[src/rtl/writeback.sv]
// -----------------------------------------------------------------------------
// writeback
//
// Last pipeline stage. It retires instructions from the memory stage into the
// register file, counts retired instructions, and turns an excepting
// instruction into a trap. A trap takes a one-cycle flush, then waits for the
// trap handler's acknowledge.
//
// Handshake: pipeline_in_valid has no ready partner. An instruction is taken
// ("accept") on any rising edge where the FSM is in RUN and
// pipeline_in_valid=1. Outside RUN, stall_out=1 tells upstream stages that
// nothing is being taken, and inputs are ignored.
//
// Ports
//   clk, reset          clock; asynchronous active-high reset
//   pipeline_in_valid   memory stage presents an instruction
//   nop_instr_in        instruction is a NOP (no write, no count)
//   result_in           write-back value
//   rd_addr_in          destination register (x0 is never written)
//   PC_in               PC of the instruction
//   exception_in        exception cause
//   exception_in_valid  instruction raised an exception
//   trap_ack            trap handler consumed the trap (used in TRAP_WAIT only)
//   rf_wr_enable        register-file write strobe, one cycle per write
//   rf_wr_addr          register-file write address (held between writes)
//   rf_wr_data          register-file write data (held between writes)
//   trap_valid          a trap is pending
//   trap_cause          latched exception cause
//   trap_pc             latched faulting PC
//   flush_out           one-cycle pipeline flush request
//   stall_out           stall request, high whenever the FSM is not in RUN
//   instret             64-bit retired-instruction counter (wraps)
//   fsm_state           debug view of the FSM state (0 RUN, 1 FLUSH, 2 WAIT)
// -----------------------------------------------------------------------------
module writeback #(
   parameter int DATA_W = 32,
   parameter int ADDR_W = 32,
   parameter int EXC_W  = 4
) (
   input  logic              clk,
   input  logic              reset,
   input  logic              pipeline_in_valid,
   input  logic              nop_instr_in,
   input  logic [DATA_W-1:0] result_in,
   input  logic [4:0]        rd_addr_in,
   input  logic [ADDR_W-1:0] PC_in,
   input  logic [EXC_W-1:0]  exception_in,
   input  logic              exception_in_valid,
   input  logic              trap_ack,
   output logic              rf_wr_enable,
   output logic [4:0]        rf_wr_addr,
   output logic [DATA_W-1:0] rf_wr_data,
   output logic              trap_valid,
   output logic [EXC_W-1:0]  trap_cause,
   output logic [ADDR_W-1:0] trap_pc,
   output logic              flush_out,
   output logic              stall_out,
   output logic [63:0]       instret,
   output logic [1:0]        fsm_state
);

   typedef enum logic [1:0] {
      RUN        = 2'd0,
      TRAP_FLUSH = 2'd1,
      TRAP_WAIT  = 2'd2
   } state_t;

   state_t state, next_state;

   logic accept;
   logic retire;
   logic take_trap;
   logic trap_release;
   logic do_write;

   // -------------------------------------------------------------------------
   // State register
   // -------------------------------------------------------------------------
   always_ff @(posedge clk or posedge reset) begin
      if (reset) begin
         state <= RUN;
      end else begin
         state <= next_state;
      end
   end

   // -------------------------------------------------------------------------
   // Next-state and per-edge decisions
   // -------------------------------------------------------------------------
   always_comb begin
      next_state   = state;
      accept       = 1'b0;
      retire       = 1'b0;
      take_trap    = 1'b0;
      trap_release = 1'b0;
      do_write     = 1'b0;

      unique case (state)
         RUN: begin
            accept = pipeline_in_valid;
            // The exception wins over the NOP flag: an excepting NOP still traps.
            take_trap = accept && exception_in_valid;
            retire    = accept && !exception_in_valid && !nop_instr_in;
            do_write  = retire && (rd_addr_in != 5'd0);
            if (take_trap) begin
               next_state = TRAP_FLUSH;
            end
         end
         TRAP_FLUSH: begin
            // trap_ack is deliberately not looked at here; the flush cycle
            // always happens and is always followed by TRAP_WAIT.
            next_state = TRAP_WAIT;
         end
         TRAP_WAIT: begin
            trap_release = trap_ack;
            if (trap_ack) begin
               next_state = RUN;
            end
         end
         default: begin
            next_state = RUN;
         end
      endcase
   end

   // -------------------------------------------------------------------------
   // Datapath: register-file write port, retire counter, trap latch
   // -------------------------------------------------------------------------
   always_ff @(posedge clk or posedge reset) begin
      if (reset) begin
         rf_wr_enable <= 1'b0;
         rf_wr_addr   <= '0;
         rf_wr_data   <= '0;
         instret      <= '0;
         trap_valid   <= 1'b0;
         trap_cause   <= '0;
         trap_pc      <= '0;
      end else begin
         rf_wr_enable <= do_write;
         // Address/data only move on a real write, so they hold otherwise.
         if (do_write) begin
            rf_wr_addr <= rd_addr_in;
            rf_wr_data <= result_in;
         end
         // Writes to x0 still retire and are counted.
         if (retire) begin
            instret <= instret + 64'd1;
         end
         if (take_trap) begin
            trap_valid <= 1'b1;
            trap_cause <= exception_in;
            trap_pc    <= PC_in;
         end else if (trap_release) begin
            trap_valid <= 1'b0;
         end
      end
   end

   // The flush request is exactly the TRAP_FLUSH cycle; decoding it from the
   // state keeps it at one cycle and lets reset clear it with the state.
   assign flush_out = (state == TRAP_FLUSH);
   assign stall_out = (state != RUN);
   assign fsm_state = state;

endmodule

[config.mk]
export PLATFORM = ihp-sg13g2
export DESIGN_NAME = writeback
export DESIGN_NICKNAME = d
export VERILOG_FILES = /design/src/rtl/writeback.sv
export SDC_FILE = /design/constraint.sdc
export NUM_CORES = 1
export LEC_CHECK = 0
export BUFFER_PORTS_ARGS = -buffer_cell sg13g2_buf_2
export CAP_MARGIN = 20
export CORE_ASPECT_RATIO = 0.5
export CORE_UTILIZATION = 54
export DETAILED_ROUTE_END_ITERATION = 10
export PLACE_DENSITY = 0.89
export SKIP_CTS_REPAIR_TIMING = 1
export SLEW_MARGIN = 10
export SYNTH_ARGS = -nofsm -noshare
export SYNTH_HDL_FRONTEND = slang
export SYNTH_SLANG_ARGS = --single-unit
[constraint.sdc]
create_clock -name clk -period 5.4 [get_ports clk]
set_input_delay 1.08 -clock clk [delete_from_list [all_inputs] [get_ports clk]]
set_output_delay 1.08 -clock clk [all_outputs]
set_load 0.005 [all_outputs]
==> Implementation_results.wiki, run 1 <==
{| class="wikitable"
! Metric !! Value
|-
| Number of antenna violations at the first check in global routing || 0
|-
| Post-synth top area cell || dfrbpq_1
|-
| WL final || around 23,000 um
|-
| Antenna cell count || 0
|-
| Share of the synthesized area in the top cell type || between 60 and 70%
|-
| Clock-pin slew of the registers on the worst-case setup and hold paths || 0.03 ns
|-
| Number of global-route vias before repair || between 4,000 and 5,000
|-
| Unrepaired setup endpoints after global routing || false
|-
| Die Height || approximately 130 um
|-
| Power per cell area || between 200 and 250 nW/um2
|-
| Highest cell delay on the worst timing path || ~0.35 ns
|-
| Cell Chain, Critical Path || buf_2 -> nor2_1 -> nand3_1 -> a21oi_1 -> buf_1 -> buf_1 -> buf_1 -> mux2_1
|-
| Max-slew violation total from the final report || 0
|-
| Total of warnings raised by yosys || 1
|-
| Number of cells on the worst reg-to-reg path || 7
|-
| Worst-Skew Late Latency || between 0.3 and 0.4 ns
|-
| Setup-violating endpoint count in the final report || 0
|-
| Maximum number of pins on one net before global-route repair || 17
|-
| Number of well taps || 0
|-
| Mapped Avg Cell Area || around 25 um2
|-
| Number of instances in the synthesized netlist || about 420
|-
| Number of CTS-inserted buffers || between 40 and 50
|-
| CTS tree || built
|-
| Syn nets || 500
|-
| Vias per Instance || between 5 and 6
|-
| Top delay family on crit path || buffers and inverters
|-
| CP Depth || 8
|-
| Final standard cell utilization of the core || about three quarters
|-
| Pins over their fanout limit || 1
|-
| Maximum root-to-sink buffer count || 3
|-
| Final global-route overflow total || 0
|-
| Filler cell count || 706
|-
| Min Tclk post-route || ~2.5 ns
|-
| Post-DR wirelength/cell || 31.66 um
|-
| Startpoint of the worst setup timing path || exception_in_valid
|-
| Worst Path Class, Setup || in -> reg
|-
| Number of maximum-capacitance constraint violations || 0
|-
| Routed Antenna Nets || 0
|-
| Detailed-router iteration count before antenna repair || 4
|-
| Actual slew at the worst max-slew pin || between 0.3 and 0.4 ns
|-
| Post-Synthesis Cell Area || around 11,000 um2
|-
| Syn-to-layout area delta || 34.47%
|-
| Leading cell type in the layout, fill and taps excluded || buf_2
|-
| CP startpoint kind || input port
|-
| Total negative slack || 0 ns
|-
| Max IR drop VDD || roughly 2.8 mV
|-
| Number of distinct standard cells referenced by the synthesized netlist || 29
|-
| Number of rows created at floorplan || 25
|-
| Worst Path Required || 5.64 ns
|-
| Bufs and invs on worst path || 4
|-
| Critical R2R Launch || fsm_state[0]
|-
| Horizontal die dimension || roughly 230 um
|-
| Port bufs || 221
|-
| Arrival time of data at the critical path endpoint || around 2.7 ns
|-
| Headroom to the max-slew limit || between 80% and 90%
|-
| Outcome || finished with violations
|-
| Total via count after detailed routing || roughly 4,200
|-
| Highest-count cells in the layout ignoring fill and taps || 221 x buf_2, 141 x dfrbpq_1, 72 x mux2_1
|-
| Area enclosed by the die boundary || between 30,000 and 40,000 um2
|-
| Standard cell core area || between 15,000 and 20,000 um2
|-
| Starting utilization of the core area || a little under three fifths
|-
| Maximum clock frequency || ~400 MHz
|-
| Worst reg-to-reg setup slack || 3.40 ns
|-
| Final clock period utilization by the worst path || 45.79%
|-
| Detailed placement HPWL || ~18,000 um
|-
| Leading post-synthesis cells by cell area || dfrbpq_1 65%, mux2_1 12%, xnor2_1 6.7%, nand4_1 2.3%, xor2_1 2.1%
|-
| Register bit total from synthesis || approximately 140
|-
| Gpl congestion || a little under 0.5
|-
| Hold Fails Final Rpt || 0
|-
| CP Max Fanout || 8
|-
| Clock Root Buffer || buf_8
|-
| Slowest cell on the critical path || a21oi_1
|-
| Worst R2R End || rf_wr_data[21]
|-
| I/O pins || about 220
|-
| Number of H-tree branching levels || 5
|-
| Ratio of cells with drive above 1 in the final layout || 38.31%
|-
| Most common cell type on the critical path || buf_1
|-
| Clock sink total || 141
|-
| Static leakage power || 409.3 nW
|-
| Critical path capture point type || flop
|-
| Destination of the critical timing path || rf_wr_data[21]
|-
| Failing checks || fanout limit
|-
| DRC violation total after the first TritonRoute iteration || about 310
|-
| Post-layout net count || between 700 and 800
|-
| Part of the Yosys area used for sequential elements || between 60% and 70%
|-
| Type of the most critical hold path || reg -> reg
|-
| Post-route DRC || 0
|-
| Clock tree skew after final layout || ~0.0083 ns
|-
| Wire length of the first global-routing pass || between 30,000 and 40,000 um
|-
| Overall global routing resource usage || under 10%
|}
## through the flow
step	instance area (um2)	setup slack, ns	instances	power (W)	hold slack (ns)
2_1_floorplan	10600	1.706	421	0.001826	0.2680
3_3_place_gp	12680	2.656	661	0.002007	0.2697
6_report	14250	2.927	723	0.003271	0.2862
5_1_grt	14250	2.802	723	0.003369	0.2986
4_1_cts	14250	2.918	723	0.003284	0.2865
3_5_place_dp	12680	2.576	661	0.002021	0.2791
## routing by layer
metal | vias up | global-route usage [%] | wire (um)
Metal5 | - | 0 | 0
Metal2 | 1962 | 27.56 | 14080
Metal1 | 2172 | - | -
Metal3 | 74 | 12.19 | 8214
Metal4 | 0 | 0.3896 | 595
## logic make-up after synthesis
logic type,share of synthesized area [%]
simple gates,11.19
buf+inv,2.260
compound gates,0.2910
flops,65.17
xor+xnor,8.764
mux,12.32
## final cells by class
cell class	count	area (um2)	share of cell area [%]
Sequential cell	141	6907	48.46
Multi-Input combinational cell	254	3453	24.22
Timing Repair Buffer	259	2281	16.00
Clock buffer	49	1504	10.55
Clock inverter	13	70.76	0.4964
Inverter	7	38.10	0.2673
## flip-flops by register name (all words and copies together) (netlist names)
register	cells
fsm_state	2
trap_valid	1
trap_cause	4
instret	64
rf_wr_enable	1
rf_wr_data	32
trap_pc	32
rf_wr_addr	5
## worst min-delay path by stage
stage,from,end,slack [ns],cells after the start
after global placement,instret[63],instret[63],0.27,1
after CTS,instret[13],instret[13],0.29,1
after detailed placement,instret[13],instret[13],0.28,1
final,instret[13],instret[13],0.29,1
after global routing,instret[54],instret[54],0.30,1
after floorplan,instret[63],instret[63],0.27,1
## synth_stat cells
cell	count
a21o_1	1
a21oi_1	1
and2_1	11
and3_1	8
and4_1	9
and4_2	3
buf_1	11
buf_2	4
buf_4	1
buf_8	3
dfrbpq_1	141
inv_1	7
mux2_1	72
nand2_1	18
nand2b_1	1
nand3_1	22
nand3b_1	1
nand4_1	22
nor2_1	8
nor2b_1	2
nor3_1	2
nor3_2	2
nor4_1	1
nor4_2	2
o21ai_1	1
or2_1	2
or4_1	1
xnor2_1	49
xor2_1	15
## power by group
part | internal [W] | switching, W
clock network | 0.000884 | 0.000376
registers | 0.00164 | 0.0000664
logic | 0.000188 | 0.000120
total | 0.00271 | 0.000563
(Power assumes the default switching activity.)
==> run 2, diff against run 1 <==
- CORE_UTILIZATION: 54 -> 51
- PLACE_DENSITY: 0.89 -> 0.84
- clock period: 5.4 -> 2.5 ns (I/O delays scaled with it)
==> Implementation_results.wiki, run 2 (same netlist as run 1, synthesis figures left out) <==
{| class="wikitable"
! Metric !! Value
|-
| Pins over their fanout limit || 1
|-
| Unrepaired setup endpoints after global routing || false
|-
| Gpl congestion || ~0.52
|-
| CP Max Fanout || 7
|-
| Area used by sequential logic in the layout || 6907 um2
|-
| Detailed placement HPWL || about 18,000 um
|-
| I/O pins || 222
|-
| Post-DR wirelength/cell || 31.80 um
|-
| Cells after DPL || approximately 670
|-
| Top flop regs || instret x64, rf_wr_data x32, trap_pc x32
|-
| Worst Path Class, Setup || reg -> reg
|-
| Pwr Total || roughly 0.0070 W
|-
| Die Height || 136.9 um
|-
| Port bufs || around 220
|-
| Maximum number of pins on one net before global-route repair || 17
|-
| Clock Root Buffer || buf_8
|-
| Max FFs per register || between 60 and 70
|-
| Maximum clock frequency || about 580 MHz
|-
| CTS tree || built
|-
| Setup-violating endpoint count in the final report || 0
|-
| Highest-count cells in the layout ignoring fill and taps || 224 x buf_2, 141 x dfrbpq_1, 72 x mux2_1
|-
| Number of antenna violations at the first check in global routing || 0
|-
| Failing checks || fanout limit
|-
| Number of cells on the worst reg-to-reg path || 6
|-
| Number of maximum-capacitance constraint violations || 0
|-
| Highest cell delay on the worst timing path || ~0.33 ns
|-
| Horizontal die dimension || ~240 um
|-
| Starting utilization of the core area || 52.99%
|-
| Power per cell area || around 490 nW/um2
|-
| Actual slew at the worst max-slew pin || roughly 0.32 ns
|-
| Number of H-tree branching levels || 5
|-
| Outcome || finished with violations
|-
| Worst reg-to-reg setup slack || roughly 0.77 ns
|-
| Worst R2R End || instret[63]
|-
| Slowest cell on the critical path || nor4_2
|-
| Filler cell count || around 810
|-
| Wire length of the first global-routing pass || between 30,000 and 40,000 um
|-
| Number of global-route vias before repair || 4,505
|-
| Clock tree skew after final layout || 0.006131 ns
|-
| Syn-to-layout area delta || 34.82%
|-
| Total via count after detailed routing || about 4,300
|-
| Detail Route Metal4 WL || approximately 870 um
|-
| Worst Path Required || ~2.7 ns
|-
| Standard cell core area || 20,000 um2
|-
| Cell Chain, Critical Path || nor4_2 -> nand4_1 -> nor4_2 -> buf_1 -> nand4_1 -> xnor2_1
|-
| Number of CTS-inserted buffers || between 40 and 50
|-
| Max-slew violation total from the final report || 0
|-
| Detailed-router iteration count before antenna repair || 4
|-
| Max IR drop VDD || 11.37 mV
|-
| Non-filler instance count after layout || just over 700
|-
| Min Tclk post-route || about 1.7 ns
|-
| WL final || 23,120 um
|-
| Worst-Skew Late Latency || around 0.36 ns
|-
| Critical path capture point type || flop
|-
| Arrival time of data at the critical path endpoint || between 1.5 and 2 ns
|-
| Final global-route overflow total || 0
|-
| CP startpoint kind || flop
|-
| Destination of the critical timing path || instret[63]
|-
| Routed Antenna Nets || 0
|-
| Leading cell type in the layout, fill and taps excluded || buf_2
|-
| Final clock period utilization by the worst path || between 60% and 70%
|-
| Maximum root-to-sink buffer count || 3
|-
| Top register by number of flip-flops || instret
|-
| Post-layout net count || about 800
|-
| Startpoint of the worst setup timing path || fsm_state[0]
|-
| Ratio of cells with drive above 1 in the final layout || roughly two fifths
|-
| Type of the most critical hold path || reg -> reg
|-
| Antenna cell count || 0
|-
| Metal3 Routed Length || slightly above 8000 um
|-
| Overall global routing resource usage || between 9 and 10%
|-
| Total negative slack || 0 ns
|-
| Metal2 routed wirelength after detailed routing || around 14,000 um
|-
| Number of well taps || 0
|-
| Vias per Instance || approximately 6.0
|-
| Headroom to the max-slew limit || between 80% and 90%
|-
| Clock sink total || 141
|-
| Critical R2R Launch || fsm_state[0]
|-
| DRC violation total after the first TritonRoute iteration || between 200 and 300
|-
| Post-route DRC || 0
|-
| Area enclosed by the die boundary || ~33,000 um2
|-
| Total area of multi-input combinational cells || 3453 um2
|-
| Hold Fails Final Rpt || 0
|-
| Clock-pin slew of the registers on the worst-case setup and hold paths || 0.03 ns
|-
| Number of rows created at floorplan || 26
|-
| Static leakage power || just under 500 nW
|}
## run 2: cell types whose count changed in the layout (fill, tap and decap cells not counted), sizes merged
| cell | delta |
|---|---|
| buf | +4 |
## run 2: layout make-up
type / instances / share of cell area [%]
Inverter: 7 / 0.2793
Clock buffer: 49 / 10.53
Clock inverter: 13 / 0.4952
Timing Repair Buffer: 263 / 16.20
Sequential cell: 141 / 48.34
Multi-Input combinational cell: 254 / 24.16
## run 2: power by group
part	switching, W	internal, W
sequential	0.000141	0.00353
clock	0.000791	0.00191
combinational	0.000258	0.000408
## run 2: per-layer routing
layer	part of all wire, %	GRT usage, %	up-vias
Metal4	3.7	0.2547	4
Metal3	35	11.78	112
Metal2	61	26.78	2021
Metal1	-	-	2193
Metal5	0.017	0	-
## run 2: through the flow
stage | hold WS, ns | utilization, % | setup WS, ns | area (um2)
after floorplan | 0.2680 | - | 0.5630 | 10600
final | 0.2874 | 71.44 | 0.7723 | 14290
after global routing | 0.2999 | 71.44 | 0.5549 | 14290
after CTS | 0.2897 | 71.44 | 0.7726 | 14290
after detailed placement | 0.2744 | 63.57 | 0.4671 | 12720
after global placement | 0.2749 | 63.57 | 0.6255 | 12720
## run 2: worst max-delay path, delay by kind of cell, from the launching register on
family	cells	cell delay (ns)
xor+xnor	1	0.12
buf+inv	1	0.22
simple gates	4	1.03
flops	1	0.24
## run 2: worst min path at each step
stage	end	startpoint	cells after the start	slack, ns
floorplan	instret[63]	instret[63]	1	0.27
global placement	instret[63]	instret[63]	1	0.27
detailed placement	instret[63]	instret[63]	1	0.27
CTS	instret[59]	instret[59]	1	0.29
global route	instret[63]	instret[63]	1	0.30
finish	instret[59]	instret[59]	1	0.29
